This design was run with a modified .lib file in place of the original IHP SG13G2 PDK's. Gate delays, capacitances and power were changed (see the excerpt below), so these are not the results of the original IHP SG13G2. The PDK's .lef, .gds and wire RC files are unchanged.

## src/rtl/sar_search_pkg.sv

```systemverilog
// Shared state encoding and flag check for the successive-approximation search engine.
// No logic of its own; latency and backpressure do not apply.
package sar_search_pkg;

  typedef enum logic [2:0] {IDLE, PROBE, SETTLE, VERIFY, DONE} state_t;

  // Comparator flags are only trusted when exactly one of them is set.
  function automatic logic onehot3(input logic g, input logic e, input logic l);
    return (g & ~e & ~l) | (~g & e & ~l) | (~g & ~e & l);
  endfunction

endpackage

```

## src/rtl/sar_search_if.sv

```systemverilog
// Probe/flag/result bundle between the search engine (slave) and its driver/comparator side (master).
// Wires only: no latency, no backpressure.
interface sar_search_if #(parameter int WIDTH = 4);
  localparam int SW = $clog2(WIDTH + 2);

  logic             start;
  logic             greater;
  logic             equal;
  logic             lesser;
  logic [WIDTH-1:0] probe;
  logic             busy;
  logic             done;
  logic [WIDTH-1:0] result;
  logic             found;
  logic             err;
  logic [SW-1:0]    steps;

  modport master (
    output start, greater, equal, lesser,
    input  probe, busy, done, result, found, err, steps
  );

  modport slave (
    input  start, greater, equal, lesser,
    output probe, busy, done, result, found, err, steps
  );
endinterface

```

## src/rtl/sar_search_settle_counter.sv

```systemverilog
// Settle timer: reloads whenever load is high, then counts down and flags expired at zero.
// expired is high SETTLE cycles after load drops; with SETTLE=0 it is constantly high. No backpressure.
module settle_counter #(
  parameter int SETTLE = 0
) (
  input  logic clk,
  input  logic rst,
  input  logic load,
  output logic expired
);

  generate
    if (SETTLE == 0) begin : g_none
      logic unused_in;
      assign unused_in = ^{clk, rst, load};
      assign expired   = 1'b1;
    end else begin : g_cnt
      localparam int CW = (SETTLE > 1) ? $clog2(SETTLE) : 1;
      logic [CW-1:0] cnt;

      // Reload with SETTLE-1 so the zero state is reached after exactly SETTLE cycles.
      always_ff @(posedge clk) begin
        if (rst || load) begin
          cnt <= CW'(SETTLE - 1);
        end else if (cnt != '0) begin
          cnt <= cnt - 1'b1;
        end
      end

      assign expired = (cnt == '0);
    end
  endgenerate

endmodule

```

## src/rtl/sar_search.sv

```systemverilog
// SAR search: recovers a comparator target MSB-first with an optional consistency VERIFY probe.
// start-to-done = steps*(1+SETTLE)+1 cycles; start is ignored unless idle, no other backpressure.
module sar_search #(
  parameter int WIDTH  = 4,
  parameter int SETTLE = 0
) (
  input  logic         clk,
  input  logic         rst,
  sar_search_if.slave  bus
);
  import sar_search_pkg::state_t;
  import sar_search_pkg::onehot3;
  import sar_search_pkg::IDLE;
  import sar_search_pkg::PROBE;
  import sar_search_pkg::VERIFY;
  import sar_search_pkg::DONE;

  localparam int IW = (WIDTH > 1) ? $clog2(WIDTH) : 1;

  state_t           state;
  logic [IW-1:0]    idx;
  logic             vfy;
  logic             expired;
  logic             smp;
  logic             valid;
  logic [WIDTH-1:0] cur_bit;
  logic [WIDTH-1:0] nxt_bit;
  logic [WIDTH-1:0] kept;

  settle_counter #(.SETTLE(SETTLE)) u_settle (
    .clk     (clk),
    .rst     (rst),
    .load    (state != sar_search_pkg::SETTLE),
    .expired (expired)
  );

  always_comb begin
    cur_bit = WIDTH'(1) << idx;
    nxt_bit = WIDTH'(1) << (idx - 1'b1);
    kept    = bus.result | (bus.greater ? cur_bit : '0);
    valid   = onehot3(bus.greater, bus.equal, bus.lesser);
    // Without a settle window the flags are read in the same cycle the probe is shown.
    if (SETTLE == 0) begin
      smp = (state == PROBE) || (state == VERIFY);
    end else begin
      smp = (state == sar_search_pkg::SETTLE) && expired;
    end
  end

  always_ff @(posedge clk) begin
    if (rst) begin
      state      <= IDLE;
      idx        <= '0;
      vfy        <= 1'b0;
      bus.probe  <= '0;
      bus.busy   <= 1'b0;
      bus.done   <= 1'b0;
      bus.result <= '0;
      bus.found  <= 1'b0;
      bus.err    <= 1'b0;
      bus.steps  <= '0;
    end else if (smp) begin
      bus.steps <= bus.steps + 1'b1;
      if (!valid) begin
        bus.err <= 1'b1;
        state   <= DONE;
      end else if (vfy) begin
        // A completed bit walk must land exactly on the target.
        if (bus.equal) bus.found <= 1'b1;
        else           bus.err   <= 1'b1;
        state <= DONE;
      end else if (bus.equal) begin
        bus.result <= bus.probe;
        bus.found  <= 1'b1;
        state      <= DONE;
      end else begin
        bus.result <= kept;
        if (idx != '0) begin
          idx       <= idx - 1'b1;
          bus.probe <= kept | nxt_bit;
          state     <= PROBE;
        end else begin
          bus.probe <= kept;
          vfy       <= 1'b1;
          state     <= VERIFY;
        end
      end
    end else begin
      case (state)
        IDLE: begin
          bus.done <= 1'b0;
          if (bus.start) begin
            bus.result <= '0;
            bus.found  <= 1'b0;
            bus.err    <= 1'b0;
            bus.steps  <= '0;
            idx        <= IW'(WIDTH - 1);
            vfy        <= 1'b0;
            bus.probe  <= WIDTH'(1) << (WIDTH - 1);
            bus.busy   <= 1'b1;
            state      <= PROBE;
          end
        end
        PROBE, VERIFY: state <= sar_search_pkg::SETTLE;
        DONE: begin
          bus.done  <= 1'b1;
          bus.busy  <= 1'b0;
          bus.probe <= '0;
          state     <= IDLE;
        end
        default: ;
      endcase
    end
  end

endmodule

```

## src/flat_wrapper.sv

```systemverilog
// flat-port wrapper written by rule: the top's interface ports become plain ports
module sar_search_flat import sar_search_pkg::state_t; import sar_search_pkg::onehot3; import sar_search_pkg::IDLE; import sar_search_pkg::PROBE; import sar_search_pkg::VERIFY; import sar_search_pkg::DONE;
#(
  parameter int WIDTH  = 4,
  parameter int SETTLE = 0
)
  (clk, rst, bus_start, bus_greater, bus_equal, bus_lesser, bus_probe, bus_busy, bus_done, bus_result, bus_found, bus_err, bus_steps);
  sar_search_if #(.WIDTH(WIDTH)) bus_i ();
  input  logic clk;
  input  logic rst;
  input wire logic [$bits(bus_i.start)-1:0] bus_start;
  input wire logic [$bits(bus_i.greater)-1:0] bus_greater;
  input wire logic [$bits(bus_i.equal)-1:0] bus_equal;
  input wire logic [$bits(bus_i.lesser)-1:0] bus_lesser;
  output wire logic [$bits(bus_i.probe)-1:0] bus_probe;
  output wire logic [$bits(bus_i.busy)-1:0] bus_busy;
  output wire logic [$bits(bus_i.done)-1:0] bus_done;
  output wire logic [$bits(bus_i.result)-1:0] bus_result;
  output wire logic [$bits(bus_i.found)-1:0] bus_found;
  output wire logic [$bits(bus_i.err)-1:0] bus_err;
  output wire logic [$bits(bus_i.steps)-1:0] bus_steps;
  assign bus_i.start = bus_start;
  assign bus_i.greater = bus_greater;
  assign bus_i.equal = bus_equal;
  assign bus_i.lesser = bus_lesser;
  assign bus_probe = bus_i.probe;
  assign bus_busy = bus_i.busy;
  assign bus_done = bus_i.done;
  assign bus_result = bus_i.result;
  assign bus_found = bus_i.found;
  assign bus_err = bus_i.err;
  assign bus_steps = bus_i.steps;
  sar_search #(.WIDTH(WIDTH), .SETTLE(SETTLE)) u_core (.clk(clk), .rst(rst), .bus(bus_i));
endmodule
```

## config.mk

```make
export PLATFORM = ihp-sg13g2
export DESIGN_NAME = sar_search_flat
export DESIGN_NICKNAME = d
export VERILOG_FILES = /design/src/rtl/sar_search_pkg.sv /design/src/rtl/sar_search_if.sv /design/src/rtl/sar_search_settle_counter.sv /design/src/rtl/sar_search.sv /design/src/flat_wrapper.sv
export SDC_FILE = /design/constraint.sdc
export NUM_CORES = 1
export LEC_CHECK = 0
export BUFFER_PORTS_ARGS = -buffer_cell sg13g2_buf_1
export CORE_ASPECT_RATIO = 1.1
export CORE_MARGIN = 20
export CORE_UTILIZATION = 50
export CTS_BUF_LIST = sg13g2_buf_2 sg13g2_buf_4 sg13g2_buf_8
export CTS_CLUSTER_SIZE = 7
export DETAILED_ROUTE_END_ITERATION = 6
export GPL_ROUTABILITY_DRIVEN = 1
export LIB_FILES = /design/modified/sg13g2_stdcell_typ_1p20V_25C.lib
export PLACE_DENSITY_LB_ADDON = 0.08
export SYNTH_ARGS = -nofsm -noshare
export SYNTH_HDL_FRONTEND = slang
export SYNTH_SLANG_ARGS = --single-unit
export TNS_END_PERCENT = 30
```

## constraint.sdc

```tcl
create_clock -name clk -period 3.3 [get_ports clk]
set_input_delay 0.495 -clock clk [delete_from_list [all_inputs] [get_ports clk]]
set_output_delay 0.495 -clock clk [all_outputs]
set_load 0.01 [all_outputs]
```

## ihp-sg13g2_excerpts/config.mk

```make
# Excerpt of ihp-sg13g2/config.mk
# The design's config.mk overrides what is set with ?=.
export DONT_USE_CELLS += \
sg13g2_lgcp_1 \
sg13g2_sighold \
sg13g2_slgcp_1 \
sg13g2_dfrbp_2
export IO_PLACER_V ?= Metal2
export IO_PLACER_H ?= Metal3
export MIN_ROUTING_LAYER    ?= Metal2
export MAX_ROUTING_LAYER    ?= Metal5
```

## ihp-sg13g2_excerpts/tech.lef

```lef
# Excerpt of ihp-sg13g2/lef/sg13g2_tech.lef
LAYER Metal2
  TYPE ROUTING ;
  DIRECTION VERTICAL ;
  PITCH 0.48 ;
  WIDTH 0.20 ;
END Metal2
LAYER Metal3
  TYPE ROUTING ;
  DIRECTION HORIZONTAL ;
  PITCH 0.42 ;
  WIDTH 0.20 ;
END Metal3
LAYER Metal4
  TYPE ROUTING ;
  DIRECTION VERTICAL ;
  PITCH 0.48 ;
  WIDTH 0.20 ;
END Metal4
LAYER Metal5
  TYPE ROUTING ;
  DIRECTION HORIZONTAL ;
  PITCH 0.42 ;
  WIDTH 0.20 ;
END Metal5
# Excerpt of ihp-sg13g2/lef/sg13g2_stdcell.lef
SITE CoreSite
  CLASS CORE ;
  SIZE 0.48 BY 3.78 ;
END CoreSite
```

## ihp-sg13g2_excerpts/setRC.tcl

```tcl
# Excerpt of ihp-sg13g2/setRC.tcl
# Resistance in kohm and capacitance in pF, per um of wire. Final timing uses extracted values instead.
set_layer_rc -layer Metal2 -resistance 2.53519E-03 -capacitance 1.69121E-04
set_layer_rc -layer Metal3 -resistance 1.54329E-03 -capacitance 1.82832E-04
set_layer_rc -layer Metal4 -resistance 6.31424E-04 -capacitance 1.66454E-04
set_layer_rc -layer Metal5 -resistance 6.84051E-04 -capacitance 8.57431E-05
set_wire_rc -signal -resistance 2.07259E-03 -capacitance 1.73072E-04
set_wire_rc -clock -resistance 2.48603E-03 -capacitance 1.44812E-04
```

## ihp-sg13g2_excerpts/modified/cells.lib

```liberty
/* modified .lib: these are not the original PDK's values */
/* An excerpt, not the whole library; the values are the modified ones that the flow read. It holds,
   for a selection of cell families, the type with the most instances after synthesis of run 1. It
   also covers part of the worst setup path after layout of run 1. Delay tables are given for some
   arcs of that path, cut to the rows and columns near its slews and loads. Where several tables fit
   an arc's edges, the slowest sets its delay; tables that set no delay on this path are left out.
   The other tables are samples, cut to their first index points. Everything else is left out. */
/* /design/modified/sg13g2_stdcell_typ_1p20V_25C.lib (modified) */
library (sg13g2_stdcell_typ_1p20V_25C) {
  delay_model : table_lookup;
  capacitive_load_unit (1,pf);
  leakage_power_unit : "1pW";
  time_unit : "1ns";
  voltage_unit : "1V";
  nom_voltage : 1.2;
  power_lut_template (POWER_7x7ds1) {
    variable_1 : input_transition_time;
    variable_2 : total_output_net_capacitance;
  }
  lu_table_template (TIMING_DELAY_7x7ds1) {
    variable_1 : input_net_transition;
    variable_2 : total_output_net_capacitance;
  }
  power_lut_template (passive_POWER_7x1ds1) {
    variable_1 : input_transition_time;
  }
  cell (sg13g2_a21oi_1) {
    area : 9.072;
    cell_leakage_power : 201.48;
    pin (Y) {
      direction : "output";
      function : "!((A1*A2)+B1)";
      max_capacitance : 0.3;
      timing () {
        related_pin : "A1";
        timing_sense : negative_unate;
        timing_type : combinational;
        cell_rise (TIMING_DELAY_7x7ds1) {
          index_1 ("0.0186, 0.0966, 0.174");
          index_2 ("0.001, 0.0234");
          values ( \
            "0.0881912, 0.335962", \
            "0.136578, 0.396985", \
            "0.163065, 0.44829" \
          );
        }
      }
      internal_power () {
        related_pin : "B1";
        rise_power (POWER_7x7ds1) {
          index_1 ("0.0186, 0.0966");
          index_2 ("0.001, 0.0234");
          values ( \
            "0.00224888, 0.00269757", \
            "0.00218927, 0.00244801" \
          );
        }
      }
    }
    pin (A1) {
      direction : "input";
      capacitance : 0.00328517;
      rise_capacitance : 0.00325465;
      fall_capacitance : 0.00331569;
    }
    pin (A2) {
      direction : "input";
      capacitance : 0.00332394;
      rise_capacitance : 0.00337444;
      fall_capacitance : 0.00327344;
    }
    pin (B1) {
      direction : "input";
      capacitance : 0.00313734;
      rise_capacitance : 0.00321419;
      fall_capacitance : 0.00306049;
    }
  }
  cell (sg13g2_and3_1) {
    area : 12.7008;
    cell_leakage_power : 227.326;
    pin (X) {
      direction : "output";
      function : "(A*B*C)";
      max_capacitance : 0.3;
      timing () {
        related_pin : "A";
        timing_sense : positive_unate;
        timing_type : combinational;
        cell_rise (TIMING_DELAY_7x7ds1) {
          index_1 ("0.0186, 0.0966");
          index_2 ("0.001, 0.0234");
          values ( \
            "0.124063, 0.228401", \
            "0.167946, 0.272989" \
          );
        }
      }
    }
    pin (A) {
      direction : "input";
      capacitance : 0.00273858;
      rise_capacitance : 0.00273089;
      fall_capacitance : 0.00274626;
    }
    pin (B) {
      direction : "input";
      capacitance : 0.00271556;
      rise_capacitance : 0.00276105;
      fall_capacitance : 0.00267007;
    }
    pin (C) {
      direction : "input";
      capacitance : 0.00272428;
      rise_capacitance : 0.00278274;
      fall_capacitance : 0.00266582;
    }
  }
  cell (sg13g2_buf_1) {
    area : 7.2576;
    cell_leakage_power : 121.349;
    pin (X) {
      direction : "output";
      function : "A";
      max_capacitance : 0.3;
      timing () {
        related_pin : "A";
        timing_sense : positive_unate;
        timing_type : combinational;
        cell_rise (TIMING_DELAY_7x7ds1) {
          index_1 ("0.0186, 0.0966");
          index_2 ("0.001, 0.0234");
          values ( \
            "0.056659, 0.131459", \
            "0.0945907, 0.17012" \
          );
        }
      }
    }
    pin (A) {
      direction : "input";
      capacitance : 0.00230866;
      rise_capacitance : 0.00233858;
      fall_capacitance : 0.00227873;
    }
  }
  cell (sg13g2_dfrbpq_1) {
    area : 48.9888;
    cell_leakage_power : 663.671;
    pin (Q) {
      direction : "output";
      function : "IQ";
      max_capacitance : 0.3;
      timing () {
        related_pin : "CLK";
        timing_sense : non_unate;
        timing_type : rising_edge;
        cell_rise (TIMING_DELAY_7x7ds1) {
          index_1 ("0.0186, 0.0966");
          index_2 ("0.001, 0.0234, 0.039, 0.0648");
          values ( \
            "0.217274, 0.307963, 0.368172, 0.468071", \
            "0.269497, 0.360986, 0.421356, 0.520758" \
          );
        }
      }
    }
    pin (CLK) {
      direction : "input";
      capacitance : 0.00240962;
      rise_capacitance : 0.00258333;
      fall_capacitance : 0.00220696;
      internal_power () {
        rise_power (passive_POWER_7x1ds1) {
          index_1 ("0.0186, 0.0966, 0.174");
          values ( \
            "0.0164597, 0.0158841, 0.0159235" \
          );
        }
      }
    }
    pin (D) {
      direction : "input";
      capacitance : 0.00123507;
      rise_capacitance : 0.00122629;
      fall_capacitance : 0.00124386;
    }
    pin (RESET_B) {
      direction : "input";
      capacitance : 0.00442539;
      rise_capacitance : 0.00443403;
      fall_capacitance : 0.00441819;
    }
    ff (IQ,IQN) {
      clear : "RESET_B'";
      clocked_on : "CLK";
      next_state : "D";
    }
  }
  cell (sg13g2_inv_1) {
    area : 5.4432;
    cell_leakage_power : 109.626;
    pin (Y) {
      direction : "output";
      function : "!(A)";
      max_capacitance : 0.3;
      timing () {
        related_pin : "A";
        timing_sense : negative_unate;
        timing_type : combinational;
        cell_rise (TIMING_DELAY_7x7ds1) {
          index_1 ("0.0186, 0.0966, 0.174");
          index_2 ("0.001, 0.0234, 0.039");
          values ( \
            "0.0234438, 0.0967825, 0.146076", \
            "0.0454101, 0.145212, 0.19647", \
            "0.0563836, 0.183574, 0.24081" \
          );
        }
      }
    }
    pin (A) {
      direction : "input";
      capacitance : 0.00272408;
      rise_capacitance : 0.00277324;
      fall_capacitance : 0.00267492;
    }
  }
  cell (sg13g2_mux2_1) {
    area : 18.144;
    cell_leakage_power : 354.728;
    pin (X) {
      direction : "output";
      function : "(!S*A0)+(S*A1)";
      max_capacitance : 0.3;
      timing () {
        related_pin : "S";
        timing_sense : negative_unate;
        timing_type : combinational;
        when : "(A0 * !A1)";
        cell_fall (TIMING_DELAY_7x7ds1) {
          index_1 ("0.3294, 0.6408");
          index_2 ("0.001, 0.0234");
          values ( \
            "0.342386, 0.443337", \
            "0.410678, 0.511666" \
          );
        }
      }
      internal_power () {
        related_pin : "S";
        rise_power (POWER_7x7ds1) {
          index_1 ("0.0186, 0.0966");
          index_2 ("0.001, 0.0234, 0.039");
          values ( \
            "0.011709, 0.0122, 0.0122355", \
            "0.0115912, 0.0120573, 0.0121326" \
          );
        }
      }
    }
    pin (A0) {
      direction : "input";
      capacitance : 0.00247469;
      rise_capacitance : 0.00251248;
      fall_capacitance : 0.00243689;
    }
    pin (A1) {
      direction : "input";
      capacitance : 0.0025673;
      rise_capacitance : 0.00260494;
      fall_capacitance : 0.00252966;
    }
    pin (S) {
      direction : "input";
      capacitance : 0.00449478;
      rise_capacitance : 0.00453597;
      fall_capacitance : 0.00445359;
    }
  }
  cell (sg13g2_nand2_1) {
    area : 7.2576;
    cell_leakage_power : 173.866;
    pin (Y) {
      direction : "output";
      function : "!(A*B)";
      max_capacitance : 0.3;
      timing () {
        related_pin : "A";
        timing_sense : negative_unate;
        timing_type : combinational;
        cell_rise (TIMING_DELAY_7x7ds1) {
          index_1 ("0.3294, 0.6408");
          index_2 ("0.0234, 0.039");
          values ( \
            "0.439997, 0.568379", \
            "0.595129, 0.768346" \
          );
        }
      }
    }
    pin (A) {
      direction : "input";
      capacitance : 0.0024819;
      rise_capacitance : 0.00251777;
      fall_capacitance : 0.00244603;
    }
    pin (B) {
      direction : "input";
      capacitance : 0.00256118;
      rise_capacitance : 0.00266259;
      fall_capacitance : 0.00245977;
    }
  }
  cell (sg13g2_nand3_1) {
    area : 9.072;
    pin (Y) {
      direction : "output";
      function : "!(A*B*C)";
      max_capacitance : 0.3;
      timing () {
        related_pin : "A";
        timing_sense : negative_unate;
        timing_type : combinational;
        cell_fall (TIMING_DELAY_7x7ds1) {
          index_1 ("0.174, 0.3294, 0.6408");
          index_2 ("0.001, 0.0234");
          values ( \
            "0.174692, 0.514751", \
            "0.220618, 0.634862", \
            "0.28733, 0.819446" \
          );
        }
      }
    }
    pin (A) {
      direction : "input";
      capacitance : 0.0024766;
      rise_capacitance : 0.00250754;
      fall_capacitance : 0.00244567;
    }
    pin (B) {
      direction : "input";
      capacitance : 0.00258816;
      rise_capacitance : 0.00267882;
      fall_capacitance : 0.0024975;
    }
    pin (C) {
      direction : "input";
      capacitance : 0.00256209;
      rise_capacitance : 0.00266621;
      fall_capacitance : 0.00245796;
    }
  }
  cell (sg13g2_nor2_1) {
    area : 7.2576;
    cell_leakage_power : 109.459;
    pin (Y) {
      direction : "output";
      function : "!(A+B)";
      max_capacitance : 0.3;
    }
    pin (A) {
      direction : "input";
      capacitance : 0.00374004;
      rise_capacitance : 0.00370498;
      fall_capacitance : 0.00377509;
    }
    pin (B) {
      direction : "input";
      capacitance : 0.00359044;
      rise_capacitance : 0.00368111;
      fall_capacitance : 0.00349977;
    }
  }
  cell (sg13g2_nor2b_2) {
    area : 12.7008;
    pin (Y) {
      direction : "output";
      function : "!(A+!B_N)";
      max_capacitance : 0.6;
      timing () {
        related_pin : "B_N";
        timing_sense : positive_unate;
        timing_type : combinational;
        cell_rise (TIMING_DELAY_7x7ds1) {
          index_1 ("0.174, 0.3294");
          index_2 ("0.001, 0.0468, 0.078");
          values ( \
            "0.263804, 0.517389, 0.684878", \
            "0.332747, 0.589306, 0.756866" \
          );
        }
      }
    }
    pin (A) {
      direction : "input";
      capacitance : 0.00697613;
      rise_capacitance : 0.00716842;
      fall_capacitance : 0.00678386;
    }
    pin (B_N) {
      direction : "input";
      capacitance : 0.00329698;
      rise_capacitance : 0.00335177;
      fall_capacitance : 0.00324218;
    }
  }
  cell (sg13g2_o21ai_1) {
    area : 9.072;
    cell_leakage_power : 229.218;
    pin (Y) {
      direction : "output";
      function : "!((A1+A2)*B1)";
      max_capacitance : 0.3;
      timing () {
        related_pin : "A1";
        timing_sense : negative_unate;
        timing_type : combinational;
        cell_rise (TIMING_DELAY_7x7ds1) {
          index_1 ("0.0186, 0.0966, 0.174");
          index_2 ("0.001, 0.0234, 0.039");
          values ( \
            "0.128336, 0.429364, 0.635489", \
            "0.183069, 0.491581, 0.69825", \
            "0.218657, 0.544829, 0.752254" \
          );
        }
      }
    }
    pin (A1) {
      direction : "input";
      capacitance : 0.003911;
      rise_capacitance : 0.00401845;
      fall_capacitance : 0.00380355;
    }
    pin (A2) {
      direction : "input";
      capacitance : 0.0038751;
      rise_capacitance : 0.00409195;
      fall_capacitance : 0.00365825;
    }
    pin (B1) {
      direction : "input";
      capacitance : 0.00372317;
      rise_capacitance : 0.00382756;
      fall_capacitance : 0.00361878;
    }
  }
  cell (sg13g2_or2_1) {
    area : 9.072;
    cell_leakage_power : 190.726;
    pin (X) {
      direction : "output";
      function : "(A+B)";
      max_capacitance : 0.3;
      timing () {
        related_pin : "A";
        timing_sense : positive_unate;
        timing_type : combinational;
        cell_rise (TIMING_DELAY_7x7ds1) {
          index_1 ("0.0186, 0.0966");
          index_2 ("0.001, 0.0234");
          values ( \
            "0.0862411, 0.187182", \
            "0.143102, 0.244843" \
          );
        }
      }
    }
    pin (A) {
      direction : "input";
      capacitance : 0.00239469;
      rise_capacitance : 0.00238552;
      fall_capacitance : 0.00240384;
    }
    pin (B) {
      direction : "input";
      capacitance : 0.00222821;
      rise_capacitance : 0.00227849;
      fall_capacitance : 0.00217791;
    }
  }
  cell (sg13g2_tiehi) {
    area : 7.2576;
    cell_leakage_power : 115.552;
    pin (L_HI) {
      direction : "output";
      function : "1";
    }
  }
  cell (sg13g2_xor2_1) {
    area : 14.5152;
    cell_leakage_power : 408.446;
    pin (X) {
      direction : "output";
      function : "(A^B)";
      max_capacitance : 0.3;
      timing () {
        related_pin : "A";
        timing_sense : non_unate;
        timing_type : combinational;
        cell_rise (TIMING_DELAY_7x7ds1) {
          index_1 ("0.0186, 0.0966");
          index_2 ("0.001, 0.0234");
          values ( \
            "0.0939619, 0.305067", \
            "0.139743, 0.358027" \
          );
        }
      }
    }
    pin (A) {
      direction : "input";
      capacitance : 0.00494093;
      rise_capacitance : 0.00499974;
      fall_capacitance : 0.00488212;
    }
    pin (B) {
      direction : "input";
      capacitance : 0.00441662;
      rise_capacitance : 0.00448642;
      fall_capacitance : 0.00434683;
    }
  }
}
```

The following results are with the modified .lib, not the original.
=== Yosys cells after proc, flatten, opt, wreduce, memory -nomap -nowiden ===
Index checks and enable logic that the tools add are counted.

* Bits of input ports: 6
* Register bits: 21
* Output and inout port bits: 15
* Word-level logic and storage cells: 107

* Eq/ne operators: 12
* Shifts and indexed selects: 2
* Reduce and logical (&&, ||, !) cells: 19
* Bitwise operators: 14
* Muxes and demuxes: 48
* Add/sub/neg operators: 2

{| class="wikitable"
|+ Operator list
! kind !! count
|-
| 4-bit two-way mux || 13
|-
| 3-bit two-way mux || 8
|-
| 2-bit two-way mux || 8
|-
| 1-bit two-way mux || 15
|-
| 2-bit inequality test, second input constant || 6
|-
| 4-bit AND reduction || 3
|-
| 3-bit one-hot mux with 3 select lines || 1
|-
| 4-bit OR || 2
|-
| 4-bit one-hot mux with 2 select lines || 1
|-
| 2-bit nonzero test || 4
|-
| 1-bit by 2-bit << shifter with 4-bit output, first input constant || 2
|-
| 1-bit AND || 6
|-
| 3-bit by 2-bit inequality test with 1-bit output, second input constant || 2
|-
| 2-bit AND reduction || 3
|-
| 3-bit AND reduction || 2
|-
| 6-bit AND reduction || 1
|-
| 5-bit AND reduction || 1
|-
| 1-bit NOT || 4
|-
| 1-bit one-hot mux with 2 select lines || 2
|-
| 4-bit nonzero test || 1
|-
| 3-bit by 1-bit adder with 3-bit output, second input constant || 1
|-
| 3-bit by 1-bit == test with 1-bit output, second input constant || 1
|-
| 3-bit by 2-bit == test with 1-bit output, second input constant || 1
|-
| 3-bit == test, second input constant || 1
|-
| other kinds (7) || 8
|}

=== Longest topological paths before layout ===
Gate-level depths: netlist of run 1.

* Word-level depth: 9
* Gate-level depth with buffers: 5
* Mapped depth without buffers: 4

=== Least setup slack after synthesis of run 1 ===
Ideal clock, no wire load.

* Path kind: in2reg
* From: input bus_greater
* To: register u_core.vfy
* Path buffers: 1
* Arrival: 1.987 ns
* Setup slack: 1.009 ns
* Cell stages on the path: 5
* Library setup time: 0.304 ns
* Required time: 2.996 ns
* Cell sequence: buf_1 > nor2_1 > a22oi_1 > a221oi_1 > a221oi_1

* Word-level cells in the longest chain between the ends: 7
* Elaborated cells on any way between the ends: 11
* Those cells by class: eq/ne (1); bitwise (9); reduce/logical (1)

{| class="wikitable"
|+ Ends and longest elaborated chain
! element !! RTL line !! source
|-
| start: declaration || flat_wrapper.sv:12 || <nowiki>input wire logic [$bits(bus_i.greater)-1:0] bus_greater;</nowiki>
|-
| 1-bit NOT || sar_search_pkg.sv:9 || <nowiki>return (g & ~e & ~l) | (~g & e & ~l) | (~g & ~e & l);</nowiki>
|-
| 1-bit AND (2 in series) || sar_search_pkg.sv:9 ||
|-
| 1-bit OR || sar_search_pkg.sv:9 ||
|-
| 1-bit OR (*) || sar_search_pkg.sv:9 ||
|-
| 2-bit inequality test (no line) (*) || n/a ||
|-
| 3-bit AND reduction (no line) (*) || n/a ||
|-
| end signal: assignment || sar_search.sv:54 || <nowiki>vfy <= 1'b0;</nowiki>
|-
| end signal: assignment || sar_search.sv:84 || <nowiki>vfy <= 1'b1;</nowiki>
|-
| end signal: assignment || sar_search.sv:98 || <nowiki>vfy <= 1'b0;</nowiki>
|-
| end: declaration || sar_search.sv:22 || <nowiki>logic vfy;</nowiki>
|}

Every way passes the cells marked *; elsewhere a longest branch is shown, timed or not.
A chain may end at the register's enable or synchronous reset.

=== Final worst setup path of run 1 ===
* From: register u_core.state[0]
* To: register, netlist name u_core.bus.probe[3]

* Word-level cells in the longest chain between the ends: 4
* Elaborated cells on any way between the ends: 13
* Those cells by class: eq/ne (7); mux (2); reduce/logical (4)

{| class="wikitable"
|+ Ends and longest elaborated chain
! element !! RTL line !! source
|-
| start: declaration || sar_search.sv:20 || <nowiki>state_t state;</nowiki>
|-
| start signal: assignment || sar_search.sv:104 || <nowiki>PROBE, VERIFY: state <= sar_search_pkg::SETTLE;</nowiki>
|-
| 3-bit by 1-bit == test with 1-bit output or 3-bit by 2-bit == test with 1-bit output (tied branches) || sar_search.sv:44 || <nowiki>smp = (state == PROBE) || (state == VERIFY);</nowiki>
|-
| 1-bit logical OR || sar_search.sv:44 ||
|-
| 3-bit by 2-bit inequality test with 1-bit output (no line), or another cell as far along || n/a ||
|-
| 5-bit AND reduction (no line) || n/a ||
|}

Several ways; a longest one is shown, not always the timed one.

=== Cells and area after synthesis of run 1, for the excerpt's cell types ===
{| class="wikitable"
|+ Instances and area
! cell type !! count !! area of all instances (µm²)
|-
| dfrbpq_1 || 21 || 1028.8
|-
| a21oi_1 || 19 || 172.4
|-
| nor2_1 || 15 || 108.9
|-
| mux2_1 || 9 || 163.3
|-
| o21ai_1 || 8 || 72.6
|-
| inv_1 || 8 || 43.5
|-
| nand2_1 || 7 || 50.8
|-
| buf_1 || 4 || 29.0
|-
| nand3_1 || 3 || 27.2
|-
| nor2b_2 || 2 || 25.4
|-
| or2_1 || 2 || 18.1
|-
| xor2_1 || 1 || 14.5
|-
| and3_1 || 1 || 12.7
|-
| tiehi || 1 || 7.3
|-
| other types (13) || 35 || 380.9
|-
| total || 136 || 2155.4
|}

=== Slew, load and delay along the final worst setup path of run 1 ===
Loads are pin plus wire capacitance. Wire resistance can move a delay away from a plain table lookup.

* Path kind: reg2reg
* Launch clock arrival: 0.2222 ns

{| class="wikitable"
|+ Arc by arc
! cell type !! timing arc !! transitions !! input wire delay (ns) !! slew at the input (ns) !! fanout !! output load (pF) !! cell delay (ns) !! output arrival (ns)
|-
| dfrbpq_1 || CLK->Q || rise->rise || 0.0000 || 0.0702 || 6 || 0.0314 || 0.3738 || 0.5960
|-
| nor2b_2 || B_N->Y || rise->rise || 0.0005 || 0.1848 || 8 || 0.0443 || 0.5080 || 1.1045
|-
| nand3_1 || A->Y || rise->fall || 0.0003 || 0.3720 || 3 || 0.0151 || 0.5010 || 1.6059
|-
| nand2_1 || A->Y || fall->rise || 0.0001 || 0.4108 || 4 || 0.0314 || 0.5520 || 2.1580
|-
| mux2_1 || S->X || rise->fall || 0.0004 || 0.4320 || 1 || 0.0042 || 0.3793 || 2.5377
|}

* Arrival: 2.5378 ns
* Required time: 3.3598 ns
* Setup slack: 0.8221 ns

The following results are with the modified .lib, not the original.
==> results.yml, run 1 <==
sta:
  tightest_slew_ps: 527
  slew_violations: 0
  setup_viol: 0
  rsz0062_at_grt: "no"
  hold_viol_final: 0
  skew_ps: 10.9
  max_slew_margin: 0.790
  max_freq_ghz: 0.404
  period_share: 0.751
  tns_ps: 0
  fin_crit_ps: 2480
  drv_fanout: 0
route:
  wl_per_cell_um: 21.9
  ant_nets: 0
  drc: 0
  firstDrtPassIters: 4
  drt-vias-per-instance: 5.80
  drt-total-wl_mm: 4.11
  vias: 1090
  metal2Wirelength_mm: 2.23
  first_iter_violations: 89
  wl_metal3_mm: 1.73
  metal4_length_um: 126
logic_synthesis:
  syn_area_per_cell_um2: 15.8
  ys.warnings.count: 1
  ys_seq_elements: 21
  synth_cell_types: 27
  ys.flop_type: "dfrbpq_1"
  synthCells: 136
  syn_area_um2: 2160
  synth_sequential_area_ratio: 0.477
final_layout:
  area_growth_pct: 18.1
  nets: 193
  final_cells: 188
  nFillCells: 225
  num_antenna_cells: 0
  drive_gt1_frac: 0.0638
setup_path:
  timing.rr.start: "u_core.state[0]"
  cp_max_fo: 8
  cp_slowest_stage_delay_ps: 550
  reg2regPathDepth: 4
  worstPathRequired_ps: 3360
  ff2ff_setup_slack_ps: 820
  cp_num_buf_inv: 0
  start_kind: "flip-flop"
  cpLargestDelayFamily: "simple AND/OR/NAND/NOR gates"
  cp.arrival_ps: 2540
  reg2reg_to: "u_core.bus.probe[3]"
  slowest_stage: "nand2_1"
  worstSetupPathType: "flip-flop to flip-flop"
  endpoint_kind: "flip-flop"
  crit_chain: "nor2b_2 -> nand3_1 -> nand2_1 -> mux2_1"
clock_network:
  clock-sinks: 21
  cts_resized: 0
  root_buffer: "buf_2"
  cts_tree: "done"
  cts_buffers: 5
  clkSlewWorstSetupHoldPaths_ps: 70
  cts_setup_buffers: 0
  clkLatencyLatePin_ps: 230
  htree_levels: 2
  ctsLongestPathBuffers: 2
  ctsHoldBuffers: 0
grt:
  grt_overflow: 0
  grt_pass1_vias: 1069
  track_usage: 0.0532
  grt_max_degree: 9
  antenna_found_initial: 0
  grt_pass1_wl_mm: 6.59
floorplan:
  die_x_um: 103
  pin_count: 21
  rows: 17
  tap_cells: 0
  die_h_um: 109
  die_area_um2: 11200
  start_util: 0.538
  core_region_area_um2: 4010
placed_design:
  place_congestion: 0.495
  dp_hpwl_mm: 3.28
  port_buffers: 20
  dpl.cell_count: 180
hold_path:
  min_to: "u_core.bus.err"
  worstHoldPathType: "flip-flop to flip-flop"
  hold_depth: 2
  hp-start: "u_core.bus.err"
outcome:
  outcome: "completed"
flow_run:
  drv_cap: 0
pwr:
  power_density_nw_per_um2: 286
  peakVddDrop_mv: 1.71
  p_leak_nw: 180
-- how the worst max path moves through the flow --
stage	from	to	slack [ps]	cells after the start
floorplan	bus_greater	u_core.vfy	1010	5
global placement	bus_greater	u_core.bus.probe[0]	640	5
detailed placement	bus_greater	u_core.bus.probe[3]	630	5
CTS	u_core.state[0]	u_core.bus.probe[1]	780	4
global route	u_core.state[0]	u_core.bus.probe[3]	520	4
finish	u_core.state[0]	u_core.bus.probe[3]	820	4
-- cell families (layout without fill, tap and decap cells) --
group / after synthesis / count (layout) / synth area share
AOI/OAI and AO/OA: 37 / 37 / 0.177
xor gates and xnor gates: 1 / 1 / 0.00673
buffers and inverters: 13 / 45 / 0.0379
DFF: 21 / 21 / 0.477
muxes: 9 / 9 / 0.0758
other: 1 / 21 / 0.00337
and+or+nand+nor: 54 / 54 / 0.222
-- per-stage QoR --
| stage | instance area (um2) | worst slack [ps] | util | power, W | hold WS [ps] |
|---|---|---|---|---|---|
| global route | 2550 | 517 | 0.635 | 0.000745 | 542 |
| global placement | 2470 | 639 | 0.617 | 0.000624 | 495 |
| detailed placement | 2470 | 632 | 0.617 | 0.000626 | 460 |
| CTS | 2550 | 781 | 0.635 | 0.000729 | 490 |
| floorplan | 2300 | 1010 | - | 0.000603 | 470 |
| finish | 2550 | 822 | 0.635 | 0.000727 | 490 |
-- layout by cell type, fill, tap and decap left out, types with 2 or more instances in the layout --
| cell | count |
|---|---|
| nand3_1 | 3 |
| or2_1 | 2 |
| nor2b_2 | 2 |
| o21ai_1 | 8 |
| a22oi_1 | 2 |
| nand3b_1 | 3 |
| buf_2 | 8 |
| nand2_1 | 7 |
| nor3_1 | 6 |
| inv_1 | 8 |
| dfrbpq_1 | 21 |
| nand2b_1 | 3 |
| nor2b_1 | 8 |
| tiehi | 21 |
| buf_1 | 29 |
| nor2_1 | 15 |
| mux2_1 | 9 |
| a21oi_1 | 19 |
| a221oi_1 | 6 |
-- synthesized netlist by cell type, types with 2 or more instances --
master	n	area, um2
nor2b_2	2	25.4
o21ai_1	8	72.6
nor2b_1	8	72.6
nor2_1	15	109
nand3_1	3	27.2
or2_1	2	18.1
dfrbpq_1	21	1030
mux2_1	9	163
inv_1	8	43.5
nand2b_1	3	27.2
a221oi_1	6	87.1
nand3b_1	3	38.1
a21oi_1	19	172
buf_1	4	29.0
nand2_1	7	50.8
nor3_1	6	54.4
a22oi_1	2	21.7
-- worst reg2reg max path: cells and delay by family, from the launching register on --
family / cells / stage delay [ps]
mux: 1 / 380
flops: 1 / 370
simple gates: 3 / 1560
-- metal layers --
| layer | GRT usage | up-vias | part of all wire |
|---|---|---|---|
| Metal5 | 0 | - | 0.0051 |
| Metal3 | 0.0822 | 24 | 0.42 |
| Metal2 | 0.137 | 491 | 0.54 |
| Metal1 | - | 572 | - |
| Metal4 | 0 | 3 | 0.031 |
-- final cells by class --
type                       count  area [um2]  share of cell area
sequential                    21        1030               0.404
tie                           21         152              0.0599
multi-input combinational    101        1040               0.408
inverter                       8        43.5              0.0171
timing repair buffer          29         210              0.0827
clock buffer                   8        72.6              0.0285
-- state kept, by name (all words and copies together), names as in the netlist --
name,flops
u_core.bus.err,1
u_core.bus.probe,4
u_core.state,3
u_core.vfy,1
u_core.bus.done,1
u_core.bus.result,4
u_core.bus.steps,3
u_core.bus.found,1
u_core.idx,2
u_core.bus.busy,1
-- where the power goes --
| part | switching (W) | internal [W] |
|---|---|---|
| clock network | 0.0000527 | 0.0000582 |
| registers | 0.00000865 | 0.000532 |
| logic | 0.0000417 | 0.0000334 |
| total | 0.000103 | 0.000624 |
(Power assumes the default switching activity.)
==> inputs of run 2 (changes only) <==
- clock period: 3.3 -> 2.3 ns (I/O delays scaled with it)
The following results are with the modified .lib, not the original.
==> run 2 against run 1 <==
Cell count rose by 3.7%. Flip-flop and latch count did not move. Die area did not move. Critical path depth rose by 1. Clock skew fell by 0.58 ps. Core utilization rose by 1.3 points. Setup slack got worse by 560 ps. Critical endpoint is now u_core.bus.result[1]. Largest power group unchanged. Highest routed layer is now Metal4.
==> results.yml, run 2 (synthesis results as in run 1) <==
clock_network:
  htree_levels: 2
  cts_resized: 0
  clkLatencyLatePin_ps: 230
  cts_tree: "done"
  ctsLongestPathBuffers: 2
  cts_buffers: 5
  clkSlewWorstSetupHoldPaths_ps: 60
  ctsHoldBuffers: 0
  clock-sinks: 21
  root_buffer: "buf_2"
placed_design:
  dp_hpwl_mm: 3.07
  place_congestion: 0.500
  dpl.cell_count: 183
  port_buffers: 20
flow_run:
  drv_cap: 0
setup_path:
  cp.arrival_ps: 2100
  worstPathRequired_ps: 2360
  timing.rr.start: "u_core.state[0]"
  cp_num_buf_inv: 1
  start_kind: "flip-flop"
  endpoint_kind: "flip-flop"
  reg2reg_to: "u_core.bus.result[1]"
  worstSetupPathType: "flip-flop to flip-flop"
  ff2ff_setup_slack_ps: 260
  cp_max_fo: 7
  slowest_stage: "a221oi_1"
  cpLargestDelayFamily: "compound AO/OA/AOI/OAI gates"
  crit_chain: "nor2_2 -> a22oi_1 -> a221oi_1 -> buf_1 -> mux2_1"
  reg2regPathDepth: 5
  cp_slowest_stage_delay_ps: 410
route:
  ant_nets: 0
  vias: 1059
  metal2Wirelength_mm: 2.12
  metal4_length_um: 99
  first_iter_violations: 73
  drt-total-wl_mm: 3.97
  firstDrtPassIters: 4
  drt-vias-per-instance: 5.43
  drc: 0
  wl_metal3_mm: 1.76
  wl_per_cell_um: 20.4
hold_path:
  hold_depth: 2
  worstHoldPathType: "flip-flop to flip-flop"
  hp-start: "u_core.bus.err"
  min_to: "u_core.bus.err"
sta:
  period_share: 0.887
  skew_ps: 10.3
  hold_viol_final: 0
  setup_viol: 0
  drv_fanout: 0
  slew_violations: 0
  max_freq_ghz: 0.490
  max_slew_margin: 0.831
  fin_crit_ps: 2040
  tightest_slew_ps: 425
  tns_ps: 0
  rsz0062_at_grt: "no"
grt:
  grt_pass1_vias: 1094
  grt_max_degree: 9
  track_usage: 0.0530
  antenna_found_initial: 0
  grt_pass1_wl_mm: 6.49
  grt_overflow: 0
floorplan:
  die_h_um: 109
  rows: 17
  pin_count: 21
  die_x_um: 103
  start_util: 0.538
  die_area_um2: 11200
  core_region_area_um2: 4010
  tap_cells: 0
final_layout:
  area_growth_pct: 20.5
  nFillCells: 207
  final_common_cell: "buf_1"
  num_antenna_cells: 0
  final_cells: 195
  drive_gt1_frac: 0.0615
  reg.largest.list: "u_core.bus.probe x4, u_core.bus.result x4"
  layout_common_cells: "36 x buf_1, 21 x dfrbpq_1, 21 x tiehi"
  nets: 200
  post-route-util: 0.648
pwr:
  peakVddDrop_mv: 2.86
  p_leak_nw: 178
  power_density_nw_per_um2: 403
outcome:
  outcome: "completed"
-- run 2: worst max-delay path by stage --
stage / from / endpoint / slack [ps] / cells past startpoint
floorplan: u_core.state[0] / u_core.vfy / 130 / 4
global placement: bus_start / u_core.bus.result[2] / 160 / 6
detailed placement: bus_greater / u_core.bus.result[1] / 120 / 6
CTS: u_core.state[0] / u_core.bus.result[1] / 180 / 5
global route: u_core.state[0] / u_core.bus.result[1] / 20 / 5
finish: u_core.state[0] / u_core.bus.result[1] / 260 / 5
-- run 2: final cells by class --
type	instances	area, um2	share of cell area
Timing Repair Buffer	36	261	0.101
Multi-Input combinational cell	101	1040	0.400
Clock buffer	8	72.6	0.0280
Inverter	8	43.5	0.0168
Sequential cell	21	1030	0.396
Tie cell	21	152	0.0587
-- run 2: stage by stage --
step	worst slack, ps	area [um2]	total power, W	hold WS (ps)
finish	259	2600	0.00105	479
global route	21.2	2600	0.00108	496
CTS	178	2570	0.00105	487
detailed placement	119	2490	0.000897	457
global placement	165	2490	0.000896	449
floorplan	130	2300	0.000866	470
-- run 2: per-layer routing --
layer / track usage / up-vias / share of wire
Metal1: - / 587 / -
Metal2: 0.134 / 457 / 0.53
Metal3: 0.0841 / 15 / 0.44
Metal4: 0 / 0 / 0.025
Metal5: 0 / - / 0
-- run 2: timing repair --
action,in CTS,in global routing
setup buffers,0,4
endpoints found under the hold margin,0,0
setup endpoints to repair,0,4
-- run 2: tightest hold or removal path, stage by stage, from the launching register on --
cell and delay [ps]:
dfrbpq_1 260, inv_1 40, a221oi_1 110
-- run 2: power by group --
group / total (W) / switching [W] / internal, W
registers: 0.000776 / 0.0000125 / 0.000763
clock network: 0.000160 / 0.0000767 / 0.0000834
logic: 0.000110 / 0.0000593 / 0.0000508
==> inputs of run 3 (changes only) <==
--- a/config.mk
+++ b/config.mk
@@ -14,3 +14,4 @@
 export DETAILED_ROUTE_END_ITERATION = 6
-export GPL_ROUTABILITY_DRIVEN = 1
+export GPL_ROUTABILITY_DRIVEN = 0
+export GPL_TIMING_DRIVEN = 0
 export LIB_FILES = /design/modified/sg13g2_stdcell_typ_1p20V_25C.lib
==> constraint.sdc (replaced) <==
create_clock -name clk -period 2.3 [get_ports clk]
set_input_delay 0.46 -clock clk [delete_from_list [all_inputs] [get_ports clk]]
set_output_delay 0.46 -clock clk [all_outputs]
set_load 0.01 [all_outputs]
The following results are with the modified .lib, not the original.
==> run 3 against run 2 <==
First-iteration DRC count increased by 100%. Design area increased by 0.77%. Die area unchanged. Routed wire length increased by 6.8%. Sequential share of layout area decreased by 0.23 points. Cell count unchanged. Clock skew increased by 4.1 ps. Via count increased by 8.8%. Flip-flop and latch count unchanged. Largest cell class unchanged. Worst hold slack improved by 38 ps. Combinational power about the same. Core utilization increased by 0.50 points.
==> results.yml, run 3 (synthesis results as in run 1) <==
sta:
  tightest_slew_ps: 388
  fin_crit_ps: 2110
  setup_viol: 0
  rsz0062_at_grt: "no"
  period_share: 0.916
  tns_ps: 0
  slew_violations: 0
  max_slew_margin: 0.845
  skew_ps: 14.4
  drv_fanout: 0
  hold_viol_final: 0
  max_freq_ghz: 0.475
setup_path:
  reg2reg_to: "u_core.bus.result[0]"
  reg2regPathDepth: 6
  ff2ff_setup_slack_ps: 250
  cp.arrival_ps: 2160
  worstPathRequired_ps: 2360
  start_kind: "input pin"
  timing.rr.start: "u_core.state[0]"
  cp_max_fo: 5
  endpoint_kind: "flip-flop"
  worstSetupPathType: "input pin to flip-flop"
floorplan:
  die_x_um: 103
  core_region_area_um2: 4010
  start_util: 0.538
  die_h_um: 109
  die_area_um2: 11200
  tap_cells: 0
  pin_count: 21
  rows: 17
hold_path:
  worstHoldPathType: "flip-flop to flip-flop"
  hold_depth: 2
  hp-start: "u_core.bus.err"
  min_to: "u_core.bus.err"
route:
  wl_metal3_mm: 1.81
  drc: 0
  drt-total-wl_mm: 4.25
  first_iter_violations: 146
  firstDrtPassIters: 4
  drt-vias-per-instance: 5.91
  metal2Wirelength_mm: 2.24
  wl_per_cell_um: 21.8
  metal4_length_um: 194
  ant_nets: 0
  vias: 1152
  dr.max_layer_used: "Metal4"
flow_run:
  drv_cap: 0
clock_network:
  clkSlewWorstSetupHoldPaths_ps: 70
  ctsLongestPathBuffers: 2
  ctsHoldBuffers: 0
  cts_tree: "done"
  clock-sinks: 21
  htree_levels: 2
  cts_buffers: 5
  clkLatencyLatePin_ps: 230
  root_buffer: "buf_2"
placed_design:
  port_buffers: 20
  dp_hpwl_mm: 3.22
pwr:
  power_density_nw_per_um2: 401
  peakVddDrop_mv: 3.30
  power_w: 0.00105
  p_leak_nw: 167
grt:
  grt_overflow: 0
  grt_pass1_vias: 1119
  grt_max_degree: 9
  grt_pass1_wl_mm: 6.83
  track_usage: 0.0549
  antenna_found_initial: 0
final_layout:
  layout_common_cells: "31 x buf_1, 21 x tiehi, 20 x dfrbpq_1"
  regArea_um2: 1030
  num_antenna_cells: 0
  area_growth_pct: 21.4
  multiInputGateArea_um2: 1040
  nets: 200
  final_common_cell: "buf_1"
  reg.largest.list: "u_core.bus.probe x4, u_core.bus.result x4"
  nFillCells: 231
  drive_gt1_frac: 0.0974
outcome:
  outcome: "completed"
==> run 3: metal layers <==
layer | GRT usage | vias up
Metal5 | 0 | -
Metal1 | - | 589
Metal2 | 0.143 | 517
Metal3 | 0.0835 | 46
Metal4 | 0.000856 | 0
==> run 3: how the worst max path moves through the flow <==
stage	from	end	depth (start not counted)
6_report	bus_lesser	u_core.bus.result[0]	6
5_1_grt	u_core.state[0]	u_core.bus.result[2]	6
4_1_cts	u_core.state[0]	u_core.bus.probe[3]	4
3_5_place_dp	bus_greater	u_core.vfy	7
3_3_place_gp	bus_lesser	u_core.vfy	5
2_1_floorplan	bus_greater	u_core.vfy	5
==> run 3: power by group <==
part           internal, W  total (W)  switching [W]
Sequential        0.000764   0.000776      0.0000116
Combinational    0.0000515   0.000113      0.0000617
Clock            0.0000835   0.000161      0.0000772
==> run 3: critical path, stage by stage <==
cell	delay (ps)
buf_1	140
xor2_1	400
nand2_1	250
a221oi_1	410
buf_2	230
mux2_1	270
==> run 3: layout make-up <==
| cell class | instances | share of cell area |
|---|---|---|
| Buffer | 5 | 0.0146 |
| Clock buffer | 8 | 0.0277 |
| Inverter | 8 | 0.0166 |
| Multi-Input combinational cell | 101 | 0.398 |
| Sequential cell | 21 | 0.394 |
| Tie cell | 21 | 0.0583 |
| Timing Repair Buffer | 31 | 0.0908 |
==> run 3: timing repair <==
| item | CTS | global route |
|---|---|---|
| setup buffers | 3 | 2 |
| cloned | 0 | 0 |
| pin swaps | 2 | 0 |
| gates resized for setup | 4 | 0 |
| endpoints found under the hold margin | 0 | 0 |
| endpoints found under the setup margin | 10 | 5 |
==> run 3: per-stage QoR <==
stage / instance area, um2 / util / hold WS, ps / setup WS, ps / std cells
after floorplan: 2300 / - / 470 / 43.9 / 156
after CTS: 2600 / 0.648 / 531 / 40.9 / 193
after global placement: 2450 / 0.610 / 467 / -521 / 176
final: 2620 / 0.652 / 517 / 193 / 195
after global routing: 2620 / 0.652 / 561 / 56.8 / 195
after detailed placement: 2490 / 0.621 / 503 / -574 / 182
